### src/rtl/conv_window_feeder.sv
// conv_window_feeder
//   Upstream stage of the 3x3 convolution core. It takes a serial byte stream on in_data:
//   first 9 weights, then IMG_W*IMG_H pixels, both row-major. It then issues one 3x3 window
//   at a time, with a single-cycle win_valid pulse for each. The next window is issued only
//   after the core returns ofm_valid for the current one.
//
//   Parameters: IMG_W, IMG_H (3..255) -- image size in pixels.
//   Build option: CONV_ZERO_PAD_EN -- the window index is the centre pixel, every pixel gets
//     a window, and taps that fall outside the image read as zero. When the macro is not
//     defined, only full windows are issued and the index is the top-left pixel.
//
//   Ports:
//     clk, rst_n          clock, asynchronous active-low reset
//     in_valid/in_data    input byte stream (accepted while in_ready=1)
//     in_ready            high while idle or loading
//     ofm_valid           result strobe from the core; only acted on in WAIT
//     win_valid           one-cycle pulse marking a new window on win_*
//     win_ifm/win_wgt     window pixels / kernel; bits [8k+7:8k] = element k+1 (row-major)
//     win_row/win_col     index of the window currently presented
//     busy                high in ISSUE/WAIT
//     done                one-cycle pulse after the final window's ofm_valid
module conv_window_feeder #(
  parameter int IMG_W = 5,
  parameter int IMG_H = 5
) (
  input  logic        clk,
  input  logic        rst_n,
  input  logic        in_valid,
  input  logic [7:0]  in_data,
  output logic        in_ready,
  input  logic        ofm_valid,
  output logic        win_valid,
  output logic [71:0] win_ifm,
  output logic [71:0] win_wgt,
  output logic [7:0]  win_row,
  output logic [7:0]  win_col,
  output logic        busy,
  output logic        done
);

  localparam int NPIX = IMG_W * IMG_H;
  localparam int AW   = $clog2(NPIX);
`ifdef CONV_ZERO_PAD_EN
  localparam int ROW_LAST = IMG_H - 1;
  localparam int COL_LAST = IMG_W - 1;
`else
  localparam int ROW_LAST = IMG_H - 3;
  localparam int COL_LAST = IMG_W - 3;
`endif

  typedef enum logic [2:0] {
    S_IDLE, S_LOAD_W, S_LOAD_P, S_ISSUE, S_WAIT, S_DONE
  } state_t;

  state_t          state_q, state_d;
  logic [3:0]      wcnt_q, wcnt_d;
  logic [AW-1:0]   pcnt_q, pcnt_d;
  logic [7:0]      row_q, row_d, col_q, col_d;
  logic [7:0]      wgt_q [9];
  logic [7:0]      wgt_d [9];
  logic [7:0]      pix_q [NPIX];
  logic [7:0]      pix_d [NPIX];
  logic            win_valid_q, win_valid_d;
  logic [71:0]     win_ifm_q, win_ifm_d, win_wgt_q, win_wgt_d;
  logic [7:0]      win_row_q, win_row_d, win_col_q, win_col_d;
  logic            done_q, done_d;

  logic            accept, last_pix, last_win;
  logic [71:0]     taps;

  assign accept   = in_valid && in_ready;
  assign last_pix = (pcnt_q == AW'(NPIX - 1));
  assign last_win = (row_q == 8'(ROW_LAST)) && (col_q == 8'(COL_LAST));

  // State register and all datapath flops
  always_ff @(posedge clk or negedge rst_n) begin
    if (!rst_n) begin
      state_q     <= S_IDLE;
      wcnt_q      <= '0;
      pcnt_q      <= '0;
      row_q       <= '0;
      col_q       <= '0;
      wgt_q       <= '{default: '0};
      pix_q       <= '{default: '0};
      win_valid_q <= 1'b0;
      win_ifm_q   <= '0;
      win_wgt_q   <= '0;
      win_row_q   <= '0;
      win_col_q   <= '0;
      done_q      <= 1'b0;
    end else begin
      state_q     <= state_d;
      wcnt_q      <= wcnt_d;
      pcnt_q      <= pcnt_d;
      row_q       <= row_d;
      col_q       <= col_d;
      wgt_q       <= wgt_d;
      pix_q       <= pix_d;
      win_valid_q <= win_valid_d;
      win_ifm_q   <= win_ifm_d;
      win_wgt_q   <= win_wgt_d;
      win_row_q   <= win_row_d;
      win_col_q   <= win_col_d;
      done_q      <= done_d;
    end
  end

  // Next state
  always_comb begin
    state_d = state_q;
    unique case (state_q)
      S_IDLE:   if (accept) state_d = S_LOAD_W;
      S_LOAD_W: if (accept && wcnt_q == 4'd8) state_d = S_LOAD_P;
      S_LOAD_P: if (accept && last_pix) state_d = S_ISSUE;
      S_ISSUE:  state_d = S_WAIT;
      S_WAIT:   if (ofm_valid) state_d = last_win ? S_DONE : S_ISSUE;
      S_DONE:   state_d = S_IDLE;
      default:  state_d = S_IDLE;
    endcase
  end

  // State-decoded outputs
  always_comb begin
    in_ready = (state_q == S_IDLE) || (state_q == S_LOAD_W) || (state_q == S_LOAD_P);
    busy     = (state_q == S_ISSUE) || (state_q == S_WAIT);
  end

  // Tap gather for the window at (row_q, col_q)
  always_comb begin : tap_sel
`ifdef CONV_ZERO_PAD_EN
    int r;
    int c;
    r = 0;
    c = 0;
`endif
    taps = '0;
    for (int unsigned dr = 0; dr < 3; dr++) begin
      for (int unsigned dc = 0; dc < 3; dc++) begin
`ifdef CONV_ZERO_PAD_EN
        r = int'(row_q) + int'(dr) - 1;
        c = int'(col_q) + int'(dc) - 1;
        if (r >= 0 && r < IMG_H && c >= 0 && c < IMG_W)
          taps[8*(3*dr+dc) +: 8] = pix_q[AW'(r * IMG_W + c)];
`else
        taps[8*(3*dr+dc) +: 8] =
          pix_q[AW'((int'(row_q) + int'(dr)) * IMG_W + int'(col_q) + int'(dc))];
`endif
      end
    end
  end

  // Datapath next values
  always_comb begin
    wcnt_d      = wcnt_q;
    pcnt_d      = pcnt_q;
    row_d       = row_q;
    col_d       = col_q;
    wgt_d       = wgt_q;
    pix_d       = pix_q;
    win_valid_d = 1'b0;
    win_ifm_d   = win_ifm_q;
    win_wgt_d   = win_wgt_q;
    win_row_d   = win_row_q;
    win_col_d   = win_col_q;
    done_d      = (state_q == S_DONE);

    if (accept) begin
      if (state_q == S_IDLE) begin
        wgt_d[0] = in_data;
        wcnt_d   = 4'd1;
        pcnt_d   = '0;
        row_d    = '0;
        col_d    = '0;
      end else if (state_q == S_LOAD_W) begin
        wgt_d[wcnt_q] = in_data;
        wcnt_d        = wcnt_q + 4'd1;
      end else begin
        pix_d[pcnt_q] = in_data;
        pcnt_d        = pcnt_q + 1'b1;
      end
    end

    // Window outputs are captured only here, so they hold through WAIT and beyond
    if (state_q == S_ISSUE) begin
      win_valid_d = 1'b1;
      win_ifm_d   = taps;
      for (int unsigned k = 0; k < 9; k++)
        win_wgt_d[8*k +: 8] = wgt_q[4'(k)];
      win_row_d   = row_q;
      win_col_d   = col_q;
    end

    if (state_q == S_WAIT && ofm_valid) begin
      if (last_win) begin
        row_d = '0;
        col_d = '0;
      end else if (col_q == 8'(COL_LAST)) begin
        col_d = '0;
        row_d = row_q + 8'd1;
      end else begin
        col_d = col_q + 8'd1;
      end
    end
  end

  assign win_valid = win_valid_q;
  assign win_ifm   = win_ifm_q;
  assign win_wgt   = win_wgt_q;
  assign win_row   = win_row_q;
  assign win_col   = win_col_q;
  assign done      = done_q;

endmodule
### config.mk
export PLATFORM = ihp-sg13g2
export DESIGN_NAME = conv_window_feeder
export DESIGN_NICKNAME = d
export VERILOG_FILES = /design/src/rtl/conv_window_feeder.sv
export SDC_FILE = /design/constraint.sdc
export NUM_CORES = 1
export LEC_CHECK = 0
export BUFFER_PORTS_ARGS = -buffer_cell sg13g2_buf_2
export CORE_AREA = 35 35 328 331
export DETAILED_ROUTE_END_ITERATION = 10
export DIE_AREA = 0 0 363 366
export PLACE_DENSITY = 0.85
export SYNTH_ARGS = -nofsm -noshare
export SYNTH_HDL_FRONTEND = slang
export SYNTH_SLANG_ARGS = --single-unit
### constraint.sdc
create_clock -name clk -period 5.95 [get_ports clk]
set_input_delay 1.19 -clock clk [delete_from_list [all_inputs] [get_ports clk]]
set_output_delay 1.19 -clock clk [all_outputs]
set_load 0.01 [all_outputs]
==> results of run 1 <==
## sequential cells by signal, summed over array words and instances, names as in the netlist
| signal | count |
|---|---|
| col_q | 8 |
| done | 1 |
| pcnt_q | 5 |
| pix_q | 200 |
| row_q | 8 |
| state_q | 3 |
| wcnt_q | 4 |
| wgt_q | 72 |
| win_col | 8 |
| win_ifm | 72 |
| win_row | 8 |
| win_valid | 1 |
| win_wgt | 72 |
## cell type report
type                    count  area [um2]  area share, %
inverters                  41       226.8         0.4059
clock inverters             1       7.258        0.01299
flip-flops and latches    462       22630          40.51
repair buffers            494        3903          6.985
multi-input cells        1718       25430          45.51
clock buffers              81        3674          6.576
## metal layers
| layer | vias up | share of wire (%) | global-route usage [%] |
|---|---|---|---|
| Metal5 | - | 0.28 | 0 |
| Metal4 | 46 | 8.8 | 1.630 |
| Metal3 | 1361 | 45 | 19.27 |
| Metal2 | 10780 | 46 | 28.10 |
| Metal1 | 10110 | - | - |
## metrics by stage
| step | hold WS, ps | worst slack (ps) | instances | util (%) |
|---|---|---|---|---|
| floorplan | 282.2 | 3592 | 2507 | - |
| global placement | 274.9 | 2831 | 2715 | 61.24 |
| detailed placement | 274.7 | 2689 | 2715 | 61.24 |
| CTS | 282.4 | 2681 | 2797 | 65.56 |
| global route | 278.1 | 2389 | 2797 | 65.56 |
| finish | 277.0 | 2521 | 2797 | 65.56 |
## kinds of logic after synthesis
group,after synthesis
DFF,462
AOI/OAI and AO/OA,329
buffers and inverters,327
and+or+nand+nor,561
muxes,779
xor gates and xnor gates,49
## path summary, 6_finish.rpt
check	depth (start not counted)	slack, ps	start	end
worst max register to register	15	2520	row_q[1]	win_ifm[45]
max in group asynchronous	7	3250	rst_n	pix_q[99]
worst min register to register	2	280	win_col[3]	win_col[3]
worst max-delay path	15	2520	row_q[1]	win_ifm[45]
worst min-delay path	2	280	win_col[3]	win_col[3]
min in group asynchronous	2	1330	rst_n	win_wgt[57]
## worst min-delay path, stage by stage (launching register included)
cell,delay [ps]
dfrbpq_1,170
nand2_1,30
o21ai_1,40
## layout by cell type, fill, tap and decap left out, drive strengths merged, types with 6 or more instances in the layout
| cell | n |
|---|---|
| mux2 | 649 |
| a22oi | 32 |
| dfrbpq | 462 |
| a21oi | 110 |
| nor2 | 140 |
| nand3 | 56 |
| xor2 | 20 |
| and2 | 35 |
| a21o | 13 |
| nor3 | 42 |
| xnor2 | 29 |
| buf | 575 |
| nand3b | 7 |
| nand2 | 159 |
| nand4 | 6 |
| a221oi | 29 |
| o21ai | 145 |
| or2 | 20 |
| nor4 | 16 |
| inv | 42 |
| mux4 | 130 |
| nand2b | 35 |
| nor2b | 23 |
| and3 | 16 |
## power breakdown
| group | internal [uW] | switching, uW |
|---|---|---|
| sequential | 5300 | 399 |
| combinational | 2530 | 2210 |
| clock | 1980 | 972 |
==> results.md, run 1 <==
- Max Cap Viol: 0
- Metal4 WL: ~11,000 um
- Pwr Total: ~13,000 uW
- CTS resizes: 0
- CP endpoint kind: flop
- Cell family contributing the most delay on the critical path: buffers and inverters
- Simple-gate share of the synthesized area: a little under a tenth
- H-tree levels: 4
- Initial Utilization: around 60%
- Syn-to-layout area delta: 9.454%
- Synth top cells by count: 649 x mux2_1, 462 x dfrbpq_1, 168 x buf_1, 157 x nand2_1, 145 x o21ai_1
- Share of the synthesized area in the top cell type: 44.34%
- Die height: 366 um
- Rel. slew slack: 54.75%
- Critical path's most frequent cell: buf_1
- Fraction of layout instances using a drive strength above 1: 9.582%
- Ys Warns: 1
- Most common cell in the synthesized netlist: mux2_1
- Total GRT Usage: about an eighth
- CTS tree: built
- Largest family of logic cells by synthesized area: multiplexers
- Global route overflow: 0
- Unrepaired setup endpoints after global routing: false
- # hold bufs at CTS: 0
- Worst-Margin Slew: 1135 ps
- # nets final: 2,804
- Die X: 363 um
- Ports: roughly 180
- Final Max Slew Viols: 0
- ANT nets after route: 0
- Vias/cell: 7.970
- Dominant cell type by area after synthesis: dfrbpq_1
- DR pass1 iterations: 5
- Area after DPL: 0.05219 mm2
- Sequential element share of the synthesized area: 44.34%
- Mean Syn Cell Area: 20.36 um2
- N_diodes: 0
- Predominant post-synthesis flop cell: dfrbpq_1
- Initial antenna violation count: 0
- Unique masters post-synth: 35
- Leak Pwr: 2.265 uW
- Setup CP Type: flop to flop
- Drt wl/cell: 45.25 um
- First DRT Iteration DRCs: between 1,500 and 2,000
- Crit path max fanout: 8
- Final Cell Area: around 0.056 mm2
- Routability cong.: 0.5919
- Critical path cell sequence: buf_1, buf_1, buf_1, nand3b_1, nor2_1, nor2_2, a221oi_1, nand2_2, xor2_1, xnor2_1, buf_1, buf_1, mux2_1, o21ai_1, o21ai_1
- Syn nets: 2,519
- Setup bufs post-CTS: 0
- Pwr/cell area: 239.6 mW/mm2
- Final Hold Fails: 0
- First-pass GRT wire length: 181,700 um
- Fin Clk Skew: 12.40 ps
- Port bufs: around 180
- Fmax: 0.2916 GHz
- Status: finished with violations
- Setup TNS Final: 0 ps
- Area of the core: 0.08522 mm2
- Post-synthesis xor/xnor area fraction: 1.393%
- Mapped Area: roughly 0.051 mm2
- Period utilisation layout: 57.63%
- CP Data Required Time: 6140 ps
- Tap cells: 0
- Remaining DRCs: 0
- Final wirelength: 126,600 um
- Slowest cell on the critical path: xnor2_1
- Die ar.: 0.1329 mm2
- Clock sink count: between 400 and 500
- Root Driver: buf_16
- Compound-cell area share of the yosys netlist: between 6 and 7%
- CTS buffer count: 75
- Clk pin slew, worst setup/hold paths: 20 ps
- Crit path buf inv count: 5
- Max-fanout violation count: 1
- Minimum clock period: about 3400 ps
- Ranking of synthesized cells by area: dfrbpq_1 44%, mux2_1 23%, mux4_1 9.7%, o21ai_1 2.6%, buf_1 2.4%
- Half-perimeter wire length after detailed placement: between 90,000 and 100,000 um
- HP Class: flop to flop
- Max VDD drop: 3090 uV
- Row count: 77
- DR WL Metal3: 56,630 um
- Clock Latency Late Sink: 330 ps
- Worst stage delay on the critical path: roughly 520 ps
- Setup-failing EPs final: 0
- Multiplexer share of the synthesized area: 32.77%
- Seq cells post-synth: 462
- Fill count: ~3,700
- WL Metal2: 58,470 um
- Clock Tree Buf Depth: 3
- Failing checks: fanout limit
- Largest net degree at the start of global routing: 17
- Startpoint Class: flop
- Cells after synthesis: 2,507
- Worst EP arrival: 3620 ps
- Via count: 22,290
- Vias in the first global route: approximately 22,000
Power figures use the tool's default switching activity.
==> run 2, diff against run 1 <==
==> constraint.sdc (replaced) <==
create_clock -name clk -period 3.6 [get_ports clk]
set_input_delay 0.72 -clock clk [delete_from_list [all_inputs] [get_ports clk]]
set_output_delay 0.72 -clock clk [all_outputs]
set_load 0.01 [all_outputs]
==> run 2 against run 1 <==
  * The run still ends with fanout limit unresolved
  * Cell count grew 0.79%
  * Worst hold slack gained 3.0 ps
  * Routed wire length shrank 0.63%
  * Critical path depth shrank 1
  * Die area is the same
  * Clock skew shrank 1.9 ps
  * Clock power grew 65%
  * First-iteration DRC count grew 2.8%
  * Global-route usage shrank 0.097 points
  * Sequential power grew 65%
  * Count of clock-buffer cells in the layout is the same
==> results.md, run 2 (synthesis results as in run 1) <==
- Status: finished with violations (unchanged)
- Failing checks: fanout limit (unchanged)
- Global route overflow: 0 (unchanged)
- Clock Tree Buf Depth: 3 (unchanged)
- CTS tree: built (unchanged)
- First DRT Iteration DRCs: 2,029 (was 1,973)
- Worst EP arrival: 3340 ps (was 3620 ps)
- Crit path max fanout: 8 (unchanged)
- Vias in the first global route: 21,740 (was 21,660)
- H-tree levels: 4 (unchanged)
- Die ar.: 0.1329 mm2 (unchanged)
- Max reg flops: 200 (unchanged)
- Fmax: 0.3188 GHz (was 0.2916 GHz)
- CTS resizes: 0 (unchanged)
- Ports: 176 (unchanged)
- Max-fanout violation count: 1 (unchanged)
- HP Class: flop to flop (unchanged)
- DR pass1 iterations: 5 (unchanged)
- Worst-Margin Slew: 984.1 ps (was 1135 ps)
- Pwr Total: 22,080 uW (was 13,390 uW)
- Die height: 366 um (unchanged)
- Max VDD drop: 5873 uV (was 3090 uV)
- Final Cell Area: 0.05608 mm2 (was 0.05587 mm2)
- Vias/cell: 7.896 (was 7.970)
- Remaining DRCs: 0 (unchanged)
- Fraction of layout instances using a drive strength above 1: 9.933% (was 9.582%)
- Initial antenna violation count: 0 (unchanged)
- Row count: 77 (unchanged)
- ANT nets after route: 0 (unchanged)
- Fin Clk Skew: 10.49 ps (was 12.40 ps)
- Period utilisation layout: 87.14% (was 57.63%)
- CP endpoint kind: flop (unchanged)
- Initial Utilization: 59.90% (unchanged)
- # hold bufs at CTS: 0 (unchanged)
- Final Hold Fails: 0 (unchanged)
- Most flop-heavy register: pix_q (unchanged)
- Minimum clock period: 3137 ps (was 3429 ps)
- Die X: 363 um (unchanged)
- Port bufs: 175 (unchanged)
- Setup TNS Final: 0 ps (unchanged)
- Final wirelength: 125,800 um (was 126,600 um)
- Setup-failing EPs final: 0 (unchanged)
- First-pass GRT wire length: 179,700 um (was 181,700 um)
- Pwr/cell area: 393.8 mW/mm2 (was 239.6 mW/mm2)
- Clock Latency Late Sink: 320 ps (was 330 ps)
- Half-perimeter wire length after detailed placement: 99,260 um (was 99,420 um)
- Rel. slew slack: 60.75% (was 54.75%)
- Commonest non-fill, non-tap cell in the layout: mux2_1 (unchanged)
- CTS buffer count: 75 (unchanged)
- Routability cong.: 0.6137 (was 0.5919)
- Root Driver: buf_16 (unchanged)
- Clk pin slew, worst setup/hold paths: 20 ps (about the same)
- Area after DPL: 0.05240 mm2 (was 0.05219 mm2)
- Largest net degree at the start of global routing: 17 (unchanged)
- Total GRT Usage: 11.90% (was 11.99%)
- Syn-to-layout area delta: 9.860% (was 9.454%)
- Drt wl/cell: 44.61 um (was 45.25 um)
- Tap cells: 0 (unchanged)
- Setup bufs post-CTS: 0 (unchanged)
- Startpoint Class: flop (unchanged)
- Worst hold slack: 280.0 ps (was 277.0 ps)
- Clock sink count: 462 (unchanged)
- Via count: 22,260 (was 22,290)
- Final Max Slew Viols: 0 (unchanged)
- Setup CP Type: flop to flop (unchanged)
- # nets final: 2,826 (was 2,804)
- Area of the core: 0.08522 mm2 (unchanged)
- Unrepaired setup endpoints after global routing: false (unchanged)
- Commonest non-fill, non-tap cells in the layout: 649 x mux2_1, 462 x dfrbpq_1, 329 x buf_1 (was 649 x mux2_1, 462 x dfrbpq_1, 319 x buf_1)
- N_diodes: 0 (unchanged)
- Max Cap Viol: 0 (unchanged)
- CP Data Required Time: 3800 ps (was 6140 ps)
- Leak Pwr: 2.260 uW (was 2.265 uW)
-- run 2: cell count changes in the layout (fill, tap and decap cells not counted) --
cell   change
buf_1     +10
buf_8      +1
buf_4      +2
buf_2      +9
-- run 2: worst paths after layout --
kind                            start         end  slack (ps)  depth (start not counted)
hold reg to reg            win_row[2]  win_row[2]         280                          2
setup / recovery             row_q[2]  win_ifm[5]         460                         14
min in group asynchronous       rst_n   wgt_q[36]         680                          1
setup reg to reg             row_q[2]  win_ifm[5]         460                         14
hold / removal             win_row[2]  win_row[2]         280                          2
max in group asynchronous       rst_n  pix_q[120]        1900                          6
-- run 2: power breakdown --
part	internal, uW	switching (uW)
combinational	4200	3630
sequential	8750	636
clock	3270	1600
total	16200	5870
-- run 2: cell type report --
type | instances | area [um2]
clock buffer | 81 | 3674
clock inverter | 1 | 7.258
fill | 3684 | 29140
inverter | 41 | 226.8
multi-input combinational | 1718 | 25430
sequential | 462 | 22630
timing repair buffer | 516 | 4110
-- run 2: per-layer routing --
layer	wire length [um]	global-route usage [%]	vias to the layer above
Metal1	-	-	10150
Metal2	58300	27.90	10630
Metal3	54710	18.73	1401
Metal4	11660	1.766	78
Metal5	1085	0.2396	-
-- run 2: worst max-delay path, cell delays in order, from the launching register on --
cell and delay (ps):
dfrbpq_1 240, buf_1 190, buf_1 170, buf_1 180, o21ai_1 110, a221oi_1 160
nor2_1 90, xnor2_1 470, buf_1 310, buf_1 320, buf_1 260, mux2_1 220
a21oi_1 100, a21oi_1 80, mux2_1 120
-- run 2: metrics by stage --
stage,util [%],cells,worst slack (ps)
after detailed placement,61.49,2737,577.0
after global routing,65.81,2819,249.1
after CTS,65.81,2819,589.5
final,65.81,2819,462.9
after global placement,61.49,2737,725.0
after floorplan,-,2507,1641
==> run 3, diff against run 2 <==
--- a/config.mk
+++ b/config.mk
@@ -5,11 +5,11 @@
 export SDC_FILE = /design/constraint.sdc
 export NUM_CORES = 1
 export LEC_CHECK = 0
-export BUFFER_PORTS_ARGS = -buffer_cell sg13g2_buf_2
 export CORE_AREA = 35 35 328 331
 export DETAILED_ROUTE_END_ITERATION = 10
 export DIE_AREA = 0 0 363 366
-export PLACE_DENSITY = 0.85
+export DONT_BUFFER_PORTS = 1
+export PLACE_DENSITY = 0.83
 export SYNTH_ARGS = -nofsm -noshare
 export SYNTH_HDL_FRONTEND = slang
 export SYNTH_SLANG_ARGS = --single-unit
==> run 3 against run 2 <==
  * The flow still finishes with violations (fanout limit)
  * Count of clock-buffer cells in the layout did not move
  * Routed wire length is 4.5% lower
  * Worst setup slack gained 62 ps
  * Cell count shrank 10%
  * Register-to-register slack improved by 60 ps
  * Sequential cell count did not move
  * Die area is the same
  * Critical endpoint is now win_ifm[62]
==> results.md, run 3 (synthesis results as in run 1) <==
- Metal4 WL: 10,050 um (was 11,660 um)
- Die height: 366 um (unchanged)
- ANT nets after route: 0 (unchanged)
- CTS buffer count: 75 (unchanged)
- Routability cong.: 0.5958 (was 0.6137)
- Die ar.: 0.1329 mm2 (unchanged)
- Final Hold Fails: 0 (unchanged)
- Ports: 176 (unchanged)
- Clock Latency Late Sink: 320 ps (about the same)
- Syn-to-layout area delta: 5.044% (was 9.860%)
- Largest net degree at the start of global routing: 463 (was 17)
- CP endpoint kind: flop (unchanged)
- Worst R2R Setup Slack: 530 ps (was 460 ps)
- Setup CP Type: flop to flop (unchanged)
- Clk pin slew, worst setup/hold paths: 20 ps (about the same)
- Worst EP arrival: 3260 ps (was 3340 ps)
- Total GRT Usage: 11.38% (was 11.90%)
- Minimum clock period: 3075 ps (was 3137 ps)
- Failing checks: fanout limit (unchanged)
- Total placed cells including tap cells: 2,446 (was 2,737)
- Rel. slew slack: 59.33% (was 60.75%)
- WL Metal2: 55,180 um (was 58,300 um)
- CTS tree: built (unchanged)
- Final Max Slew Viols: 0 (unchanged)
- Vias in the first global route: 20,400 (was 21,740)
- Remaining DRCs: 0 (unchanged)
- Worst-Margin Slew: 1020 ps (was 984.1 ps)
- Initial antenna violation count: 0 (unchanged)
- Global route overflow: 0 (unchanged)
- Initial Utilization: 59.90% (unchanged)
- Via count: 21,080 (was 22,260)
- # nets final: 2,535 (was 2,826)
- Setup bufs post-CTS: 0 (unchanged)
- First-pass GRT wire length: 172,100 um (was 179,700 um)
- Port bufs: 0 (was 175)
- Clock sink count: 462 (unchanged)
- Fin Clk Skew: 8.304 ps (was 10.49 ps)
- Drt wl/cell: 47.53 um (was 44.61 um)
- Setup TNS Final: 0 ps (unchanged)
- Area of the core: 0.08522 mm2 (unchanged)
- Commonest non-fill, non-tap cells in the layout: 649 x mux2_1, 462 x dfrbpq_1, 218 x buf_1 (was 649 x mux2_1, 462 x dfrbpq_1, 329 x buf_1)
- DR WL Metal3: 54,220 um (was 54,710 um)
- Most flop-heavy register: pix_q (unchanged)
- Final wirelength: 120,100 um (was 125,800 um)
- Tap cells: 0 (unchanged)
- Commonest non-fill, non-tap cell in the layout: mux2_1 (unchanged)
- DR pass1 iterations: 4 (was 5)
- # hold bufs at CTS: 0 (unchanged)
- Unrepaired setup endpoints after global routing: false (unchanged)
- Max Cap Viol: 0 (unchanged)
- Fmax: 0.3252 GHz (was 0.3188 GHz)
- HP Class: flop to flop (unchanged)
- Die X: 363 um (unchanged)
- Leak Pwr: 2.374 uW (was 2.260 uW)
- Max VDD drop: 4616 uV (was 5873 uV)
- Max-fanout violation count: 1 (unchanged)
- Clock Tree Buf Depth: 3 (unchanged)
- Fraction of layout instances using a drive strength above 1: 3.956% (was 9.933%)
- CTS resizes: 0 (unchanged)
- Row count: 77 (unchanged)
- Fill count: 3,801 (was 3,684)
- H-tree levels: 4 (unchanged)
- Half-perimeter wire length after detailed placement: 91,640 um (was 99,260 um)
- Startpoint Class: flop (unchanged)
- Pwr/cell area: 402.2 mW/mm2 (was 393.8 mW/mm2)
- Max reg flops: 200 (unchanged)
- Period utilisation layout: 85.41% (was 87.14%)
- CP Data Required Time: 3780 ps (was 3800 ps)
- Fin cells: 2,528 (was 2,819)
- Status: finished with violations (unchanged)
- Crit path max fanout: 8 (unchanged)
- First DRT Iteration DRCs: 2,023 (was 2,029)
- Setup-failing EPs final: 0 (unchanged)
- N_diodes: 0 (unchanged)
- Root Driver: buf_16 (unchanged)
- Vias/cell: 8.339 (was 7.896)
## run 3: changes by cell type in the layout (fill, tap and decap cells not counted)
cell   before  now
buf_2     184    6
buf_8       1    0
buf_1     329  218
buf_4       2    1
## run 3: path summary, 6_finish.rpt
path,startpoint,end,depth (start not counted)
worst min-delay path,wgt_q[12],win_wgt[60],1
worst max-delay path,row_q[2],win_ifm[62],15
worst max register to register,row_q[2],win_ifm[62],15
min in group asynchronous,rst_n,wgt_q[22],0
worst min register to register,wgt_q[12],win_wgt[60],1
max in group asynchronous,rst_n,win_row[6],0
## run 3: stage by stage
stage | util (%) | worst slack, ps | total power, uW | hold slack (ps) | instance area [um2]
2_1_floorplan | - | 1641 | 15040 | 282.2 | 51050
3_3_place_gp | 58.60 | 747.6 | 16410 | 297.6 | 49940
3_5_place_dp | 58.60 | 667.2 | 16610 | 302.3 | 49940
4_1_cts | 62.92 | 634.0 | 21460 | 256.0 | 53620
5_1_grt | 62.92 | 348.3 | 22240 | 318.9 | 53620
6_report | 62.92 | 525.1 | 21570 | 312.0 | 53620
## run 3: final cells by class
| class | instances | area (um2) | area share [%] |
|---|---|---|---|
| clock inverter | 1 | 7.258 | 0.01353 |
| clock buffer | 81 | 3674 | 6.852 |
| inverter | 41 | 226.8 | 0.4230 |
| sequential | 462 | 22630 | 42.21 |
| multi-input combinational | 1718 | 25430 | 47.42 |
| timing repair buffer | 225 | 1651 | 3.079 |
## run 3: worst max-delay path, stage by stage (launching register included)
cell	delay (ps)
dfrbpq_1	230
buf_1	180
buf_1	200
xor2_1	130
buf_1	180
nor2_1	170
a21oi_1	90
o21ai_1	390
nor2b_1	220
a21oi_1	60
xor2_1	190
buf_1	230
buf_1	220
mux4_1	200
a21oi_1	140
a22oi_1	100
## run 3: report_power, final
part / switching [uW] / internal [uW]
sequential: 909 / 8770
clock: 1600 / 3270
combinational: 3140 / 3880
total: 5650 / 15900
## run 3: routing by layer
metal / share of wire, % / GRT usage (%) / vias to the layer above
Metal5: 0.57 / 0.1504 / -
Metal2: 46 / 26.40 / 10260
Metal4: 8.4 / 1.459 / 70
Metal3: 45 / 18.40 / 1219
Metal1: - / - / 9538
